===== config.mk =====
export PLATFORM = ihp-sg13g2
export DESIGN_NAME = pipe_ctrl
export DESIGN_NICKNAME = d
export VERILOG_FILES = /design/src/rtl/pipe_ctrl_pkg.sv /design/src/rtl/pipe_ctrl_fetch_tracker.sv /design/src/rtl/pipe_ctrl.sv
export SDC_FILE = /design/constraint.sdc
export NUM_CORES = 1
export LEC_CHECK = 0
export ABC_AREA = 1
export BUFFER_PORTS_ARGS = -buffer_cell sg13g2_buf_2
export CAP_MARGIN = 20
export CORE_AREA = 25 25 88 91
export CTS_CLUSTER_DIAMETER = 120
export DETAILED_ROUTE_END_ITERATION = 10
export DIE_AREA = 0 0 113 116
export MAX_ROUTING_LAYER = Metal4
export PLACE_DENSITY = 0.53
export SYNTH_ARGS = -nofsm -noshare
export SYNTH_HDL_FRONTEND = slang
export SYNTH_SLANG_ARGS = --single-unit

===== constraint.sdc =====
create_clock -name clk -period 2.2 [get_ports clk]
set_clock_uncertainty 0.1 [all_clocks]
set_input_delay 0.33 -clock clk [delete_from_list [all_inputs] [get_ports clk]]
set_output_delay 0.33 -clock clk [all_outputs]
set_load 0.05 [all_outputs]

===== src/rtl/pipe_ctrl_pkg.sv =====
// Shared definitions for the pipeline hazard/stall controller.
//   DEF_REG_W   : default register index width
//   DEF_MC_LAT  : default multicycle EX occupancy in cycles
//   fetch_state_e : outstanding-fetch tracker states
package pipe_ctrl_pkg;

    localparam int unsigned DEF_REG_W  = 5;
    localparam int unsigned DEF_MC_LAT = 4;

    typedef enum logic [1:0] {
        FS_IDLE = 2'd0,
        FS_WAIT = 2'd1,
        FS_KILL = 2'd2
    } fetch_state_e;

endpackage


===== src/rtl/pipe_ctrl_fetch_tracker.sv =====
// Tracks one outstanding instruction fetch so that a fetch issued before a
// redirect is dropped when its data finally returns.
//   clk, rst      : clock, synchronous active-high reset
//   ic_req        : IF issues a fetch this cycle
//   ic_ack        : fetch data valid this cycle
//   redirect_eff  : a redirect actually takes effect this cycle
//   state         : current tracker state
//   if_discard    : drop the fetch data acked this cycle
module pipe_ctrl_fetch_tracker
    import pipe_ctrl_pkg::*;
(
    input  logic         clk,
    input  logic         rst,
    input  logic         ic_req,
    input  logic         ic_ack,
    input  logic         redirect_eff,
    output fetch_state_e state,
    output logic         if_discard
);

    fetch_state_e state_nxt;

    // State register
    always_ff @(posedge clk) begin
        if (rst) begin
            state <= FS_IDLE;
        end else begin
            state <= state_nxt;
        end
    end

    // Next state and discard
    always_comb begin
        state_nxt  = state;
        if_discard = 1'b0;
        case (state)
            FS_IDLE: begin
                // A fetch issued in the redirect cycle targets the old path
                if (ic_req && !ic_ack) begin
                    state_nxt = redirect_eff ? FS_KILL : FS_WAIT;
                end
            end
            FS_WAIT: begin
                // An ack coinciding with a redirect is flushed by ifid_clear
                if (ic_ack) begin
                    state_nxt = FS_IDLE;
                end else if (redirect_eff) begin
                    state_nxt = FS_KILL;
                end
            end
            FS_KILL: begin
                if (ic_ack) begin
                    if_discard = !rst;
                    state_nxt  = FS_IDLE;
                end
            end
            default: state_nxt = FS_IDLE;
        endcase
    end

endmodule


===== src/rtl/pipe_ctrl.sv =====
// Hazard and stall controller for the 5-stage pipeline. Produces hold/clear
// for each pipeline register boundary plus the PC hold, under the fixed
// priority mem-wait > multicycle > redirect > load-use > fetch-wait.
//   clk, rst                 : clock, synchronous active-high reset
//   ic_req, ic_ack           : instruction fetch request / data valid
//   dm_req, dm_ack           : MEM access pending / completes
//   id_rs1/2, id_rs1/2_en    : ID source indices and read enables
//   ex_load, ex_rd           : EX holds a load, EX destination
//   ex_mc                    : EX holds a multicycle op
//   ex_redirect              : EX resolved a taken branch/jump
//   pc_hold, *_hold, *_clear : pipeline control (combinational)
//   if_discard               : drop fetch data acked this cycle
//   mc_busy                  : multicycle counter active
module pipe_ctrl
    import pipe_ctrl_pkg::*;
#(
    parameter int unsigned REG_W  = DEF_REG_W,
    parameter int unsigned MC_LAT = DEF_MC_LAT
) (
    input  logic             clk,
    input  logic             rst,
    input  logic             ic_req,
    input  logic             ic_ack,
    input  logic             dm_req,
    input  logic             dm_ack,
    input  logic [REG_W-1:0] id_rs1,
    input  logic [REG_W-1:0] id_rs2,
    input  logic             id_rs1_en,
    input  logic             id_rs2_en,
    input  logic             ex_load,
    input  logic [REG_W-1:0] ex_rd,
    input  logic             ex_mc,
    input  logic             ex_redirect,
    output logic             pc_hold,
    output logic             ifid_hold,
    output logic             ifid_clear,
    output logic             idex_hold,
    output logic             idex_clear,
    output logic             exmem_hold,
    output logic             exmem_clear,
    output logic             memwb_hold,
    output logic             memwb_clear,
    output logic             if_discard,
    output logic             mc_busy
);

    localparam int unsigned MC_CNT_W = (MC_LAT > 1) ? $clog2(MC_LAT) : 1;
    localparam logic [MC_CNT_W-1:0] MC_LAST = MC_CNT_W'(MC_LAT - 1);

    logic [MC_CNT_W-1:0] mc_cnt;
    fetch_state_e        fstate;
    logic                mem_stall;
    logic                mc_stall;
    logic                lu_haz;
    logic                f_stall;
    logic                redirect_eff;
    logic                discard;

    // Hazard terms
    assign mem_stall    = dm_req && !dm_ack;
    assign mc_stall     = ex_mc && (mc_cnt != MC_LAST);
    assign lu_haz       = ex_load && (ex_rd != '0) &&
                          ((id_rs1_en && (id_rs1 == ex_rd)) ||
                           (id_rs2_en && (id_rs2 == ex_rd)));
    assign f_stall      = ((fstate == FS_WAIT) || (fstate == FS_KILL) || ic_req) && !ic_ack;
    // A redirect under a mem/multicycle stall is ignored; EX re-presents it
    assign redirect_eff = ex_redirect && !mem_stall && !mc_stall && !rst;

    // Multicycle occupancy counter; frozen while MEM stalls
    always_ff @(posedge clk) begin
        if (rst) begin
            mc_cnt <= '0;
        end else if (!mem_stall) begin
            if (mc_cnt == MC_LAST) begin
                mc_cnt <= '0;
            end else if (ex_mc) begin
                mc_cnt <= mc_cnt + MC_CNT_W'(1);
            end
        end
    end

    pipe_ctrl_fetch_tracker u_fetch_tracker (
        .clk          (clk),
        .rst          (rst),
        .ic_req       (ic_req),
        .ic_ack       (ic_ack),
        .redirect_eff (redirect_eff),
        .state        (fstate),
        .if_discard   (discard)
    );

    // Priority resolution; only the winning rule drives hold/clear
    always_comb begin
        pc_hold     = 1'b0;
        ifid_hold   = 1'b0;
        ifid_clear  = 1'b0;
        idex_hold   = 1'b0;
        idex_clear  = 1'b0;
        exmem_hold  = 1'b0;
        exmem_clear = 1'b0;
        memwb_hold  = 1'b0;
        memwb_clear = 1'b0;
        if_discard  = 1'b0;
        mc_busy     = 1'b0;
        if (rst) begin
            ifid_clear  = 1'b1;
            idex_clear  = 1'b1;
            exmem_clear = 1'b1;
            memwb_clear = 1'b1;
        end else begin
            mc_busy = (mc_cnt != '0);
            if (mem_stall) begin
                pc_hold     = 1'b1;
                ifid_hold   = 1'b1;
                idex_hold   = 1'b1;
                exmem_hold  = 1'b1;
                memwb_clear = 1'b1;
            end else if (mc_stall) begin
                pc_hold     = 1'b1;
                ifid_hold   = 1'b1;
                idex_hold   = 1'b1;
                exmem_clear = 1'b1;
            end else if (redirect_eff) begin
                ifid_clear = 1'b1;
                idex_clear = 1'b1;
            end else if (lu_haz) begin
                pc_hold    = 1'b1;
                ifid_hold  = 1'b1;
                idex_clear = 1'b1;
            end else if (f_stall) begin
                pc_hold    = 1'b1;
                ifid_clear = 1'b1;
            end
            // Redirect target already latched in PC; keep it until the stale fetch returns
            if (fstate == FS_KILL) begin
                pc_hold = 1'b1;
            end
            if (discard) begin
                if_discard = 1'b1;
                ifid_clear = 1'b1;
            end
        end
    end

endmodule


==> results of run 1 <==
==> synthesized netlist by cell type (all sizes together) (2+ instances only) <==
cell type,n
nand2,22
nor2,15
inv,14
a21oi,10
xor2,6
nor2b,5
dfrbpq,4
o21ai,4
nand2b,3
nand3,3
nor3,3
buf,2
nor4,2
==> sequential cells by signal (all words and copies together), names as in the netlist <==
name                   cells
mc_cnt                     2
u_fetch_tracker.state      2
==> routing by layer <==
layer,global-route usage (%),routed length [um]
Metal2,7.70,1610
Metal3,4.96,1200
Metal4,0,26
Metal5,-,0
==> worst max-delay path: stages <==
cell and delay, ns:
buf_2 0.06, inv_1 0.05, nand2_1 0.04, nand2_1 0.05, nor2_1 0.06, nand3_1 0.09, nand2_1 0.06, nand2_1 0.07
nand2_1 0.04, nand2_1 0.05, a21oi_1 0.07, buf_2 0.16
==> where the power goes <==
group          internal [mW]  total (mW)  switching (mW)
logic                 0.0404       0.103          0.0624
registers              0.106       0.109         0.00327
clock network         0.0265      0.0427          0.0160
==> cell families after synthesis <==
logic type,share of synthesized area [%]
AND/OR/NAND/NOR,45.2
buffers and inverters,11.8
AO/OA/AOI/OAI,14.2
XOR/XNOR,8.44
flip-flops,19.0
other,1.41
==> how the worst max path moves through the flow <==
| stage | startpoint | to | slack, ns | cells past startpoint |
|---|---|---|---|---|
| after floorplan | dm_req | idex_clear | 0.53 | 4 |
| after global placement | ex_rd[1] | pc_hold | 0.63 | 12 |
| after detailed placement | ex_rd[1] | pc_hold | 0.62 | 12 |
| after CTS | ex_rd[1] | pc_hold | 0.62 | 12 |
| after global routing | ex_rd[1] | pc_hold | 0.49 | 12 |
| final | ex_rd[1] | pc_hold | 0.63 | 12 |
==> final cells by class <==
| type | count | area share [%] |
|---|---|---|
| Multi-Input combinational cell | 76 | 50.6 |
| Sequential cell | 4 | 14.2 |
| Tie cell | 5 | 2.62 |
| Inverter | 14 | 7.21 |
| Clock buffer | 3 | 1.97 |
| Timing Repair Buffer | 36 | 23.5 |
==> cells in the final DEF, fill, tap and decap left out, drive strengths merged <==
master,Yosys,layout
buf,2,39
nand2,22,22
nor2,15,15
inv,14,14
a21oi,10,10
xor2,6,6
nor2b,5,5
o21ai,4,4
dfrbpq,4,4
tiehi,1,4
nand3,3,3
nor3,3,3
nand2b,3,3
nor4,2,2
nand3b,1,1
and2,1,1
a221oi,1,1
tielo,1,1
==> key figures, run 1 <==
CTS
  • Cts repair resizes: 0
  • Clk sinks: 4
  • Worst-skew pair later-pin latency: between 0.1 and 0.15 ns
  • Clock Tree Root: buf_2
  • CTS tree: done
  • Max Buffers Root-to-Sink: 2
  • Hold_buf cts: 0
  • CTS buffer count: 3
  • Clk pin slew, worst setup/hold paths: 0.03 ns
  • Post-CTS Setup Bufs: 0
  • Htree depth: 1

Layout
  • Layout area overhead: 34.1%
  • Antenna diodes: 0
  • Post-layout util: ~35%
  • Final design instance area without fill: 1380 um2
  • Share of layout cells above drive strength 1: a little over a third
  • Non-Filler Instances: roughly 140
  • Fillcell total: between 200 and 300
  • Multi-input logic area: 700 um2
  • FF/Latch Area: 196 um2
  • Final nets: 166

Setup path
  • Worst Path Arrival: approximately 1.1 ns
  • Crit path required time: 1.77 ns
  • Worst R2R Setup Slack: 1.19 ns
  • CP Max Fanout: 3
  • R2R depth: 6
  • Critical path type: input pin to output port
  • R2r endpoint: u_fetch_tracker.state[1]
  • Setup crit end kind: output port
  • Setup crit start kind: input pin
  • Crit Reg-Reg Startpoint: mc_cnt[0]

Placed design
  • Port Buffers: 35
  • RD Place Congestion: 0.614
  • Hpwl dp: 2.61 mm
  • Dpl cell area: 1360 um2
  • Dpl cells: 135
  • Dpl ws: 0.620 ns

STA
  • Final setup viols: 0
  • Fmax: 637 MHz
  • RSZ-0062 raised after global routing: no
  • Slew headroom: about 92%
  • Slew Viols, Final: 0
  • Max-fanout violation count: 0
  • Worst hold slack: 0.230 ns
  • Final Worst Setup Slack: 0.630 ns
  • Worst-Margin Slew: between 0.15 and 0.2 ns
  • Final period util: 71.3%
  • Min Tclk post-route: 1.57 ns
  • Final Hold Fails: 0
  • Setup TNS: 0 ns

GRT
  • GRT Residual Overflow: 0
  • Vias in the first global route: 707
  • First-pass GRT wire length: ~4.4 mm
  • Initial antenna violation count: 0
  • Gr usage total: 4.28%
  • Largest net degree at the start of global routing: 8

Power
  • Power Density: approximately 180 nW/um2
  • Peak supply drop: between 0.7 and 0.8 mV
  • Leakage: 166 nW
  • PnR Total Power: 0.255 mW

Detailed routing
  • Starting DRT DRC Count: 15
  • Pre-antenna DRT Iters: 4
  • Routed vias/inst: between 4 and 5
  • Routed WL: 2.83 mm
  • Vias after detailed routing: roughly 670
  • Wire per inst: 20.5 um
  • DRC viols: 0
  • Final ANT Viol Nets: 0

Min path
  • Hold path start: mc_cnt[0]
  • Worst min path class: flop to flop
  • Hold Crit Endpoint: mc_cnt[0]
  • WHS Path Cells: 1

Floorplan
  • Row count: 17
  • Die Ht: 116 um
  • Die W: between 100 and 150 um
  • Core area: 4010 um2
  • Die area: 13100 um2
  • Ports: 37
  • # Taps: 0
  • Initial Utilization: 25.7%

Outcome
  • Status: completed

Yosys
  • Dominant synthesized flop cell: dfrbpq_1
  • Leading area contributor after synthesis: dfrbpq_1
  • Seq/Total Area, Yosys: 19.0%
  • Post-synthesis register bit count: 4
  • Ys Warns: 1
  • Cell variety after synth: 26
  • Top-area cell type share of the netlist area: 19.0%
  • Synth Instances: 98
  • Synth Area per Inst: roughly 11 um2
  • Synthesized area: 1030 um2
  • Most area-consuming cells after synthesis: dfrbpq_1 19%, nand2_1 14%, nor2_1 9.1%, xor2_1 8.4%, a21oi_1 7.9%

Flow run
  • MaxCap Viol Count: 0
Power figures use the tool's default switching activity.
==> run 2, diff against run 1 <==
ABC_AREA = 0   (was 1)
PLACE_DENSITY = 0.49   (was 0.53)
clock period = 1.45 ns   (was 2.2 ns; I/O delays follow)
==> run 2 against run 1 <==
Against the previous run: synthesized cell count down 27%; clock-buffer cell count unchanged; first-iteration DRC count rose to 2.5 times the previous value; synthesized area down 15%; via count down 13%; cell count down 16%; sequential power up 46%; total power up 50%; worst setup slack worse by 0.61 ns; highest routed layer unchanged; clock power up 55%; core utilization up 1.0 points.
==> key figures, run 2 <==
Detailed routing
  • Routed vias/inst: 4.98 (was 4.82)
  • DRC viols: 0 (unchanged)
  • Wire per inst: 24.6 um (was 20.5 um)
  • Final ANT Viol Nets: 0 (unchanged)
  • Pre-antenna DRT Iters: 4 (unchanged)
  • Starting DRT DRC Count: 38 (was 15)
  • Wire length on Metal2: 1.45 mm (was 1.61 mm)
  • Routed wl Metal4: 16 um (was 26 um)
  • Routed WL: 2.85 mm (was 2.83 mm)
  • Metal3 wire len: 1.39 mm (was 1.20 mm)
  • Vias after detailed routing: 578 (was 665)

Placed design
  • Dpl cells: 110 (was 135)
  • Hpwl dp: 2.46 mm (was 2.61 mm)
  • RD Place Congestion: 0.702 (was 0.614)
  • Port Buffers: 35 (unchanged)
  • Dpl cell area: 1220 um2 (was 1360 um2)

Yosys
  • Post-synthesis register bit count: 4 (unchanged)
  • Cell variety after synth: 24 (was 26)
  • Simple-Gate Fraction of Synth Area: 37.0% (was 45.2%)
  • Synth Instances: 72 (was 98)
  • Ys Warns: 1 (unchanged)
  • Largest family of logic cells by synthesized area: simple AND/OR/NAND/NOR gates (unchanged)
  • Leading area contributor after synthesis: dfrbpq_1 (unchanged)
  • Seq/Total Area, Yosys: 22.2% (was 19.0%)
  • Dominant synthesized flop cell: dfrbpq_1 (unchanged)
  • Most area-consuming cells after synthesis: dfrbpq_1 22%, xor2_1 13%, nor2_1 6.6%, nor4_1 6.2%, a21oi_1 6.2% (was dfrbpq_1 19%, nand2_1 14%, nor2_1 9.1%, xor2_1 8.4%, a21oi_1 7.9%)
  • Synthesized area: 882 um2 (was 1030 um2)
  • Commonest cells in the netlist: 8 x nor2_1, 8 x xor2_1, 6 x a21oi_1, 6 x inv_1, 5 x nor4_1 (was 20 x nand2_1, 13 x nor2_1, 11 x inv_1, 9 x a21oi_1, 6 x xor2_1)
  • Synth Area per Inst: 12.2 um2 (was 10.5 um2)
  • Top-area cell type share of the netlist area: 22.2% (was 19.0%)
  • Complex-gate fraction of the synthesized area: 17.3% (was 14.2%)
  • XOR/XNOR share of the synthesized area: 16.5% (was 8.44%)
  • Post-synthesis mux area share: 0% (unchanged)

Setup path
  • Worst R2R Setup Slack: 0.48 ns (was 1.19 ns)
  • R2R depth: 5 (was 6)
  • Crit path required time: 1.13 ns (was 1.77 ns)
  • Cell mode on critical path: nor4_2 (was nand2_1)
  • Setup crit end kind: output port (unchanged)
  • Critical path cell sequence: buf_2 -> xor2_1 -> nor4_2 -> a22oi_1 -> buf_1 -> nor4_2 -> or3_1 -> buf_8 (was buf_2 -> inv_1 -> nand2_1 -> nand2_1 -> nor2_1 -> nand3_1 -> nand2_1 -> nand2_1 -> nand2_1 -> nand2_1 -> a21oi_1 -> buf_2)
  • Slowest stage delay, CP: 0.15 ns (was 0.16 ns)
  • R2r endpoint: u_fetch_tracker.state[1] (unchanged)
  • CP delay by family, top: simple AND/OR/NAND/NOR gates (unchanged)
  • Setup crit start kind: input pin (unchanged)
  • Crit Reg-Reg Startpoint: mc_cnt[0] (unchanged)
  • Worst Path Arrival: 1.12 ns (was 1.14 ns)
  • Critical path type: input pin to output port (unchanged)
  • CP bufs+invs: 3 (unchanged)
  • Slowest-stage cell, CP: nor4_2 (was buf_2)
  • CP Max Fanout: 4 (was 3)

Layout
  • Biggest registers after layout: mc_cnt x2, u_fetch_tracker.state x2 (unchanged)
  • Final design instance area without fill: 1430 um2 (was 1380 um2)
  • Most frequent cells in the layout: 31 x buf_2, 8 x xor2_1, 7 x nor2_1 (was 38 x buf_2, 20 x nand2_1, 13 x nor2_1, 11 x inv_1, 9 x a21oi_1)
  • Fillcell total: 273 (was 299)
  • Layout area overhead: 61.7% (was 34.1%)
  • Final nets: 144 (was 166)
  • Multi-input logic area: 650 um2 (was 700 um2)
  • Commonest non-fill, non-tap cell in the layout: buf_2 (unchanged)
  • Antenna diodes: 0 (unchanged)
  • Post-layout util: 35.6% (was 34.5%)
  • Non-Filler Instances: 116 (was 138)
  • Share of layout cells above drive strength 1: 38.8% (was 35.5%)
  • FF/Latch Area: 196 um2 (unchanged)

GRT
  • First-pass GRT wire length: 3.92 mm (was 4.38 mm)
  • GRT Residual Overflow: 0 (unchanged)
  • Initial antenna violation count: 0 (unchanged)
  • Gr usage total: 3.89% (was 4.28%)
  • Largest net degree at the start of global routing: 9 (was 8)
  • Vias in the first global route: 614 (was 707)

CTS
  • CTS tree: done (unchanged)
  • Clock Tree Root: buf_2 (unchanged)
  • Clk sinks: 4 (unchanged)
  • Worst-skew pair later-pin latency: 0.13 ns (about the same)
  • Htree depth: 1 (unchanged)
  • Hold_buf cts: 0 (unchanged)
  • CTS buffer count: 3 (unchanged)
  • Clk pin slew, worst setup/hold paths: 0.03 ns (about the same)
  • Max Buffers Root-to-Sink: 2 (unchanged)

Outcome
  • Status: completed (unchanged)

Floorplan
  • Die area: 13100 um2 (unchanged)
  • # Taps: 0 (unchanged)
  • Die Ht: 116 um (unchanged)
  • Ports: 37 (unchanged)
  • Initial Utilization: 22.0% (was 25.7%)
  • Row count: 17 (unchanged)
  • Die W: 113 um (unchanged)
  • Core area: 4010 um2 (unchanged)

Min path
  • WHS Path Cells: 1 (unchanged)
  • Worst min path class: flop to flop (unchanged)
  • Hold path start: u_fetch_tracker.state[1] (was mc_cnt[0])
  • Hold Crit Endpoint: u_fetch_tracker.state[0] (was mc_cnt[0])

Power
  • Power Density: 268 nW/um2 (was 184 nW/um2)
  • Leakage: 170 nW (was 166 nW)
  • Peak supply drop: 0.975 mV (was 0.742 mV)

STA
  • Max-fanout violation count: 0 (unchanged)
  • Final setup viols: 0 (unchanged)
  • RSZ-0062 raised after global routing: yes (was no)
  • Final Hold Fails: 0 (unchanged)
  • Slew headroom: 92.0% (was 92.4%)
  • Slew Viols, Final: 0 (unchanged)
  • Fmax: 697 MHz
  • Final period util: a little over nine tenths
  • Worst-Margin Slew: 0.200 ns (was 0.190 ns)
  • Min Tclk post-route: 1.43 ns

Flow run
  • MaxCap Viol Count: 0 (unchanged)
## run 2: cell count changes in the layout (fill, tap and decap cells not counted), moves of 4 or more
cell     delta
buf_2       -7
buf_8       +6
inv_1       -5
nand2_1    -18
nor2_1      -6
nor4_2      +4
## run 2: how the worst max path moves through the flow
stage / from / end / cells past startpoint
2_1_floorplan: dm_ack / ifid_hold / 4
3_3_place_gp: ex_rd[0] / pc_hold / 7
3_5_place_dp: ex_rd[3] / pc_hold / 7
4_1_cts: ex_rd[3] / ifid_clear / 7
5_1_grt: id_rs1[0] / ifid_hold / 7
6_report: id_rs2[0] / pc_hold / 8
## run 2: per-stage QoR
| stage | TNS, ns | power, mW | setup WS [ns] | hold slack, ns |
|---|---|---|---|---|
| CTS | 0 | 0.361 | 0.000629 | 0.195 |
| global placement | -0.0205 | 0.291 | -0.0205 | 0.185 |
| finish | 0 | 0.382 | 0.0157 | 0.191 |
| detailed placement | -0.0191 | 0.292 | -0.0191 | 0.185 |
| global route | -0.126 | 0.400 | -0.0615 | 0.210 |
| floorplan | 0 | 0.240 | 0.0727 | 0.164 |
## run 2: cell type report
cell class / count / area share (%)
sequential: 4 / 13.7
inverter: 6 / 2.29
multi-input combinational: 58 / 45.5
tie: 5 / 2.54
timing repair buffer: 40 / 34.0
clock buffer: 3 / 1.91
## run 2: metal layers
| metal | vias to the layer above | share of wire [%] | GRT usage, % |
|---|---|---|---|
| Metal1 | 337 | - | - |
| Metal2 | 237 | 51 | 5.77 |
| Metal3 | 4 | 49 | 5.49 |
| Metal4 | 0 | 0.56 | 0 |
| Metal5 | - | 0 | - |
## run 2: kinds of logic (layout without fill, tap and decap cells)
group                  Yosys count  after routing
AND/OR/NAND/NOR                 33             33
AO/OA/AOI/OAI                   15             15
XOR/XNOR                        10             10
buffers and inverters            8             49
flip-flops                       4              4
other                            2              5
## run 2: power by group
group          switching (mW)  total [mW]  internal (mW)
sequential            0.00288       0.159          0.156
combinational          0.0826       0.156         0.0735
clock                  0.0259      0.0663         0.0403
## run 2: worst register-to-register path, stage by stage (launching register included)
cell      delay (ns)
dfrbpq_1        0.21
nand2_1         0.08
a22oi_1         0.19
and2_1          0.15
a21oi_1         0.06
nor2_1          0.05
## run 2: timing repair
action | CTS | global route
cloned | 0 | 0
setup endpoints to repair | 1 | 4
setup buffers | 0 | 3
pin swaps | 1 | 6
resized for setup | 2 | 13
==> run 3, diff against run 2 <==
SETUP_SLACK_MARGIN = 0.4   (was unset)
==> run 3 against run 2 <==
Against the previous run: clock-buffer cell count unchanged; sequential power about the same; sequential share of layout area shrank 1.6 points; via count increased by 5.5%; core utilization increased by 5.7 points; register-to-register slack improved by 0.05 ns; die area did not move; cell count grew 7.8%; largest power group is now combinational logic.
==> key figures, run 3 (synthesis results as in run 2) <==
CTS
  • Clk pin slew, worst setup/hold paths: 0.03 ns (about the same)
  • Htree depth: 1 (unchanged)
  • CTS buffer count: 3 (unchanged)
  • Worst-skew pair later-pin latency: 0.14 ns (was 0.13 ns)
  • CTS tree: done (unchanged)
  • Clk sinks: 4 (unchanged)
  • Clock Tree Root: buf_2 (unchanged)
  • Max Buffers Root-to-Sink: 2 (unchanged)

Power
  • Switching power total: 0.119 mW (was 0.111 mW)
  • Leakage: 160 nW (was 170 nW)
  • Peak supply drop: 1.02 mV (was 0.975 mV)
  • Internal: 0.295 mW (was 0.270 mW)
  • Sequential share of power: 38.7% (was 41.7%)
  • Clock network power share: 16.1% (was 17.4%)
  • PnR Total Power: 0.414 mW (was 0.382 mW)
  • Power Density: 250 nW/um2 (was 268 nW/um2)
  • Net Sw Frac: 28.8% (was 29.2%)
  • Logic pwr share: 45.2% (was 40.9%)

Setup path
  • Critical path type: input pin to output port (unchanged)
  • Crit path required time: 1.13 ns (about the same)
  • Setup crit start kind: input pin (unchanged)
  • CP Max Fanout: 4 (unchanged)
  • Worst Path Arrival: 1.10 ns (was 1.12 ns)
  • R2r endpoint: u_fetch_tracker.state[1] (unchanged)
  • Crit Reg-Reg Startpoint: mc_cnt[1] (was mc_cnt[0])
  • R2R depth: 6 (was 5)
  • Worst R2R Setup Slack: 0.53 ns (was 0.48 ns)
  • Critical path cell sequence: buf_16 -> buf_1 -> or4_2 -> o21ai_1 -> buf_2 -> nor4_1 -> or3_2 -> buf_8 (was buf_2 -> xor2_1 -> nor4_2 -> a22oi_1 -> buf_1 -> nor4_2 -> or3_1 -> buf_8)
  • Slowest stage delay, CP: 0.20 ns (was 0.15 ns)
  • Slowest-stage cell, CP: or4_2 (was nor4_2)
  • Setup crit end kind: output port (unchanged)

Outcome
  • Status: completed (unchanged)

GRT
  • First-pass GRT wire length: 4.58 mm (was 3.92 mm)
  • Gr usage total: 4.46% (was 3.89%)
  • Initial antenna violation count: 0 (unchanged)
  • GRT Residual Overflow: 0 (unchanged)
  • Vias in the first global route: 640 (was 614)
  • Largest net degree at the start of global routing: 9 (unchanged)

Detailed routing
  • Highest routed layer: Metal4 (unchanged)
  • Routed WL: 3.07 mm (was 2.85 mm)
  • Wire length on Metal2: 1.72 mm (was 1.45 mm)
  • Starting DRT DRC Count: 74 (was 38)
  • Wire per inst: 24.6 um (about the same)
  • Vias after detailed routing: 610 (was 578)
  • Metal3 wire len: 1.35 mm (was 1.39 mm)
  • DRC viols: 0 (unchanged)
  • Routed vias/inst: 4.88 (was 4.98)
  • Final ANT Viol Nets: 0 (unchanged)
  • Routed wl Metal4: 6 um (was 16 um)
  • Pre-antenna DRT Iters: 4 (unchanged)

Placed design
  • Hpwl dp: 2.46 mm (about the same)
  • Port Buffers: 35 (unchanged)
  • RD Place Congestion: 0.708 (was 0.702)

Layout
  • Final nets: 153 (was 144)
  • Biggest registers after layout: mc_cnt x2, u_fetch_tracker.state x2 (unchanged)
  • Commonest non-fill, non-tap cell in the layout: buf_2 (unchanged)
  • Share of layout cells above drive strength 1: 49.6% (was 38.8%)
  • Layout area overhead: 87.7% (was 61.7%)
  • Most frequent cells in the layout: 26 x buf_2, 12 x buf_8, 11 x buf_1, 8 x xor2_1 (was 31 x buf_2, 8 x xor2_1, 7 x nor2_1)
  • Antenna diodes: 0 (unchanged)

STA
  • Min Tclk post-route: 1.41 ns (was 1.43 ns)
  • Final period util: 97.4% (was 98.9%)
  • RSZ-0062 raised after global routing: yes (unchanged)
  • Final Hold Fails: 0 (unchanged)
  • Worst hold slack: 0.176 ns (was 0.191 ns)
  • Slew Viols, Final: 0 (unchanged)
  • Max-fanout violation count: 0 (unchanged)
  • Final setup viols: 0 (unchanged)
  • Slew headroom: 91.6% (was 92.0%)
  • Worst-Margin Slew: 0.210 ns (was 0.200 ns)
  • Fmax: 708 MHz (was 697 MHz)

Floorplan
  • Row count: 17 (unchanged)
  • # Taps: 0 (unchanged)
  • Ports: 37 (unchanged)
  • Die area: 13100 um2 (unchanged)
  • Core area: 4010 um2 (unchanged)
  • Die Ht: 116 um (unchanged)
  • Die W: 113 um (unchanged)
  • Initial Utilization: 22.0% (unchanged)

Min path
  • WHS Path Cells: 1 (unchanged)
  • Hold path start: u_fetch_tracker.state[1] (unchanged)
  • Worst min path class: flop to flop (unchanged)
  • Hold Crit Endpoint: u_fetch_tracker.state[0] (unchanged)

Flow run
  • MaxCap Viol Count: 0 (unchanged)
-- run 3: cell count changes in the layout (fill, tap and decap cells not counted), sizes merged --
cell  delta
buf      +9
-- run 3: what timing repair did --
item	in CTS	in global routing
setup buffers	9	1
hold buffers	0	0
pin swaps	17	6
endpoints found under the setup margin	9	8
gates resized for setup	29	9
-- run 3: through the flow --
step	utilization [%]	setup WS, ns	cells	setup TNS, ns	instance area [um2]
2_1_floorplan	-	0.209	75	0	927
3_3_place_gp	31.4	-0.0322	112	-0.0576	1260
3_5_place_dp	31.4	-0.0404	112	-0.0714	1260
4_1_cts	39.9	0.0462	124	0	1600
5_1_grt	41.3	-0.0475	125	-0.128	1650
6_report	41.3	0.0372	125	0	1650
-- run 3: routing by layer --
metal,vias to the layer above,track usage (%)
Metal2,251,8.05
Metal5,-,-
Metal1,355,-
Metal4,0,0
Metal3,4,5.15
-- run 3: worst max path at each step --
| stage | from | end | slack [ns] | depth (start not counted) |
|---|---|---|---|---|
| 2_1_floorplan | id_rs2[0] | ifid_clear | 0.21 | 5 |
| 3_3_place_gp | ex_rd[0] | idex_clear | -0.03 | 7 |
| 3_5_place_dp | ex_rd[0] | idex_clear | -0.04 | 7 |
| 4_1_cts | ex_rd[2] | pc_hold | 0.05 | 7 |
| 5_1_grt | ex_rd[0] | pc_hold | -0.05 | 8 |
| 6_report | ex_rd[0] | pc_hold | 0.04 | 8 |
-- run 3: layout make-up --
| class | count | area [um2] |
|---|---|---|
| flip-flops and latches | 4 | 201 |
| tie cells | 5 | 36.3 |
| fillers | 270 | 2360 |
| clock buffers | 3 | 27.2 |
| repair buffers | 49 | 677 |
| multi-input cells | 58 | 675 |
| inverters | 6 | 38.1 |
-- run 3: worst max-delay path, delay by kind of cell --
family                 cells  cell delay, ns
and+or+nand+nor            3            0.43
AOI/OAI and AO/OA          1            0.10
buffers and inverters      4            0.34
-- run 3: power by group through the flow --
stage,sequential (mW),combinational (mW),clock [mW]
floorplan,0.160,0.0831,0
global placement,0.161,0.135,0
detailed placement,0.161,0.136,0
CTS,0.160,0.178,0.0690
global route,0.161,0.201,0.0764
finish,0.160,0.187,0.0669
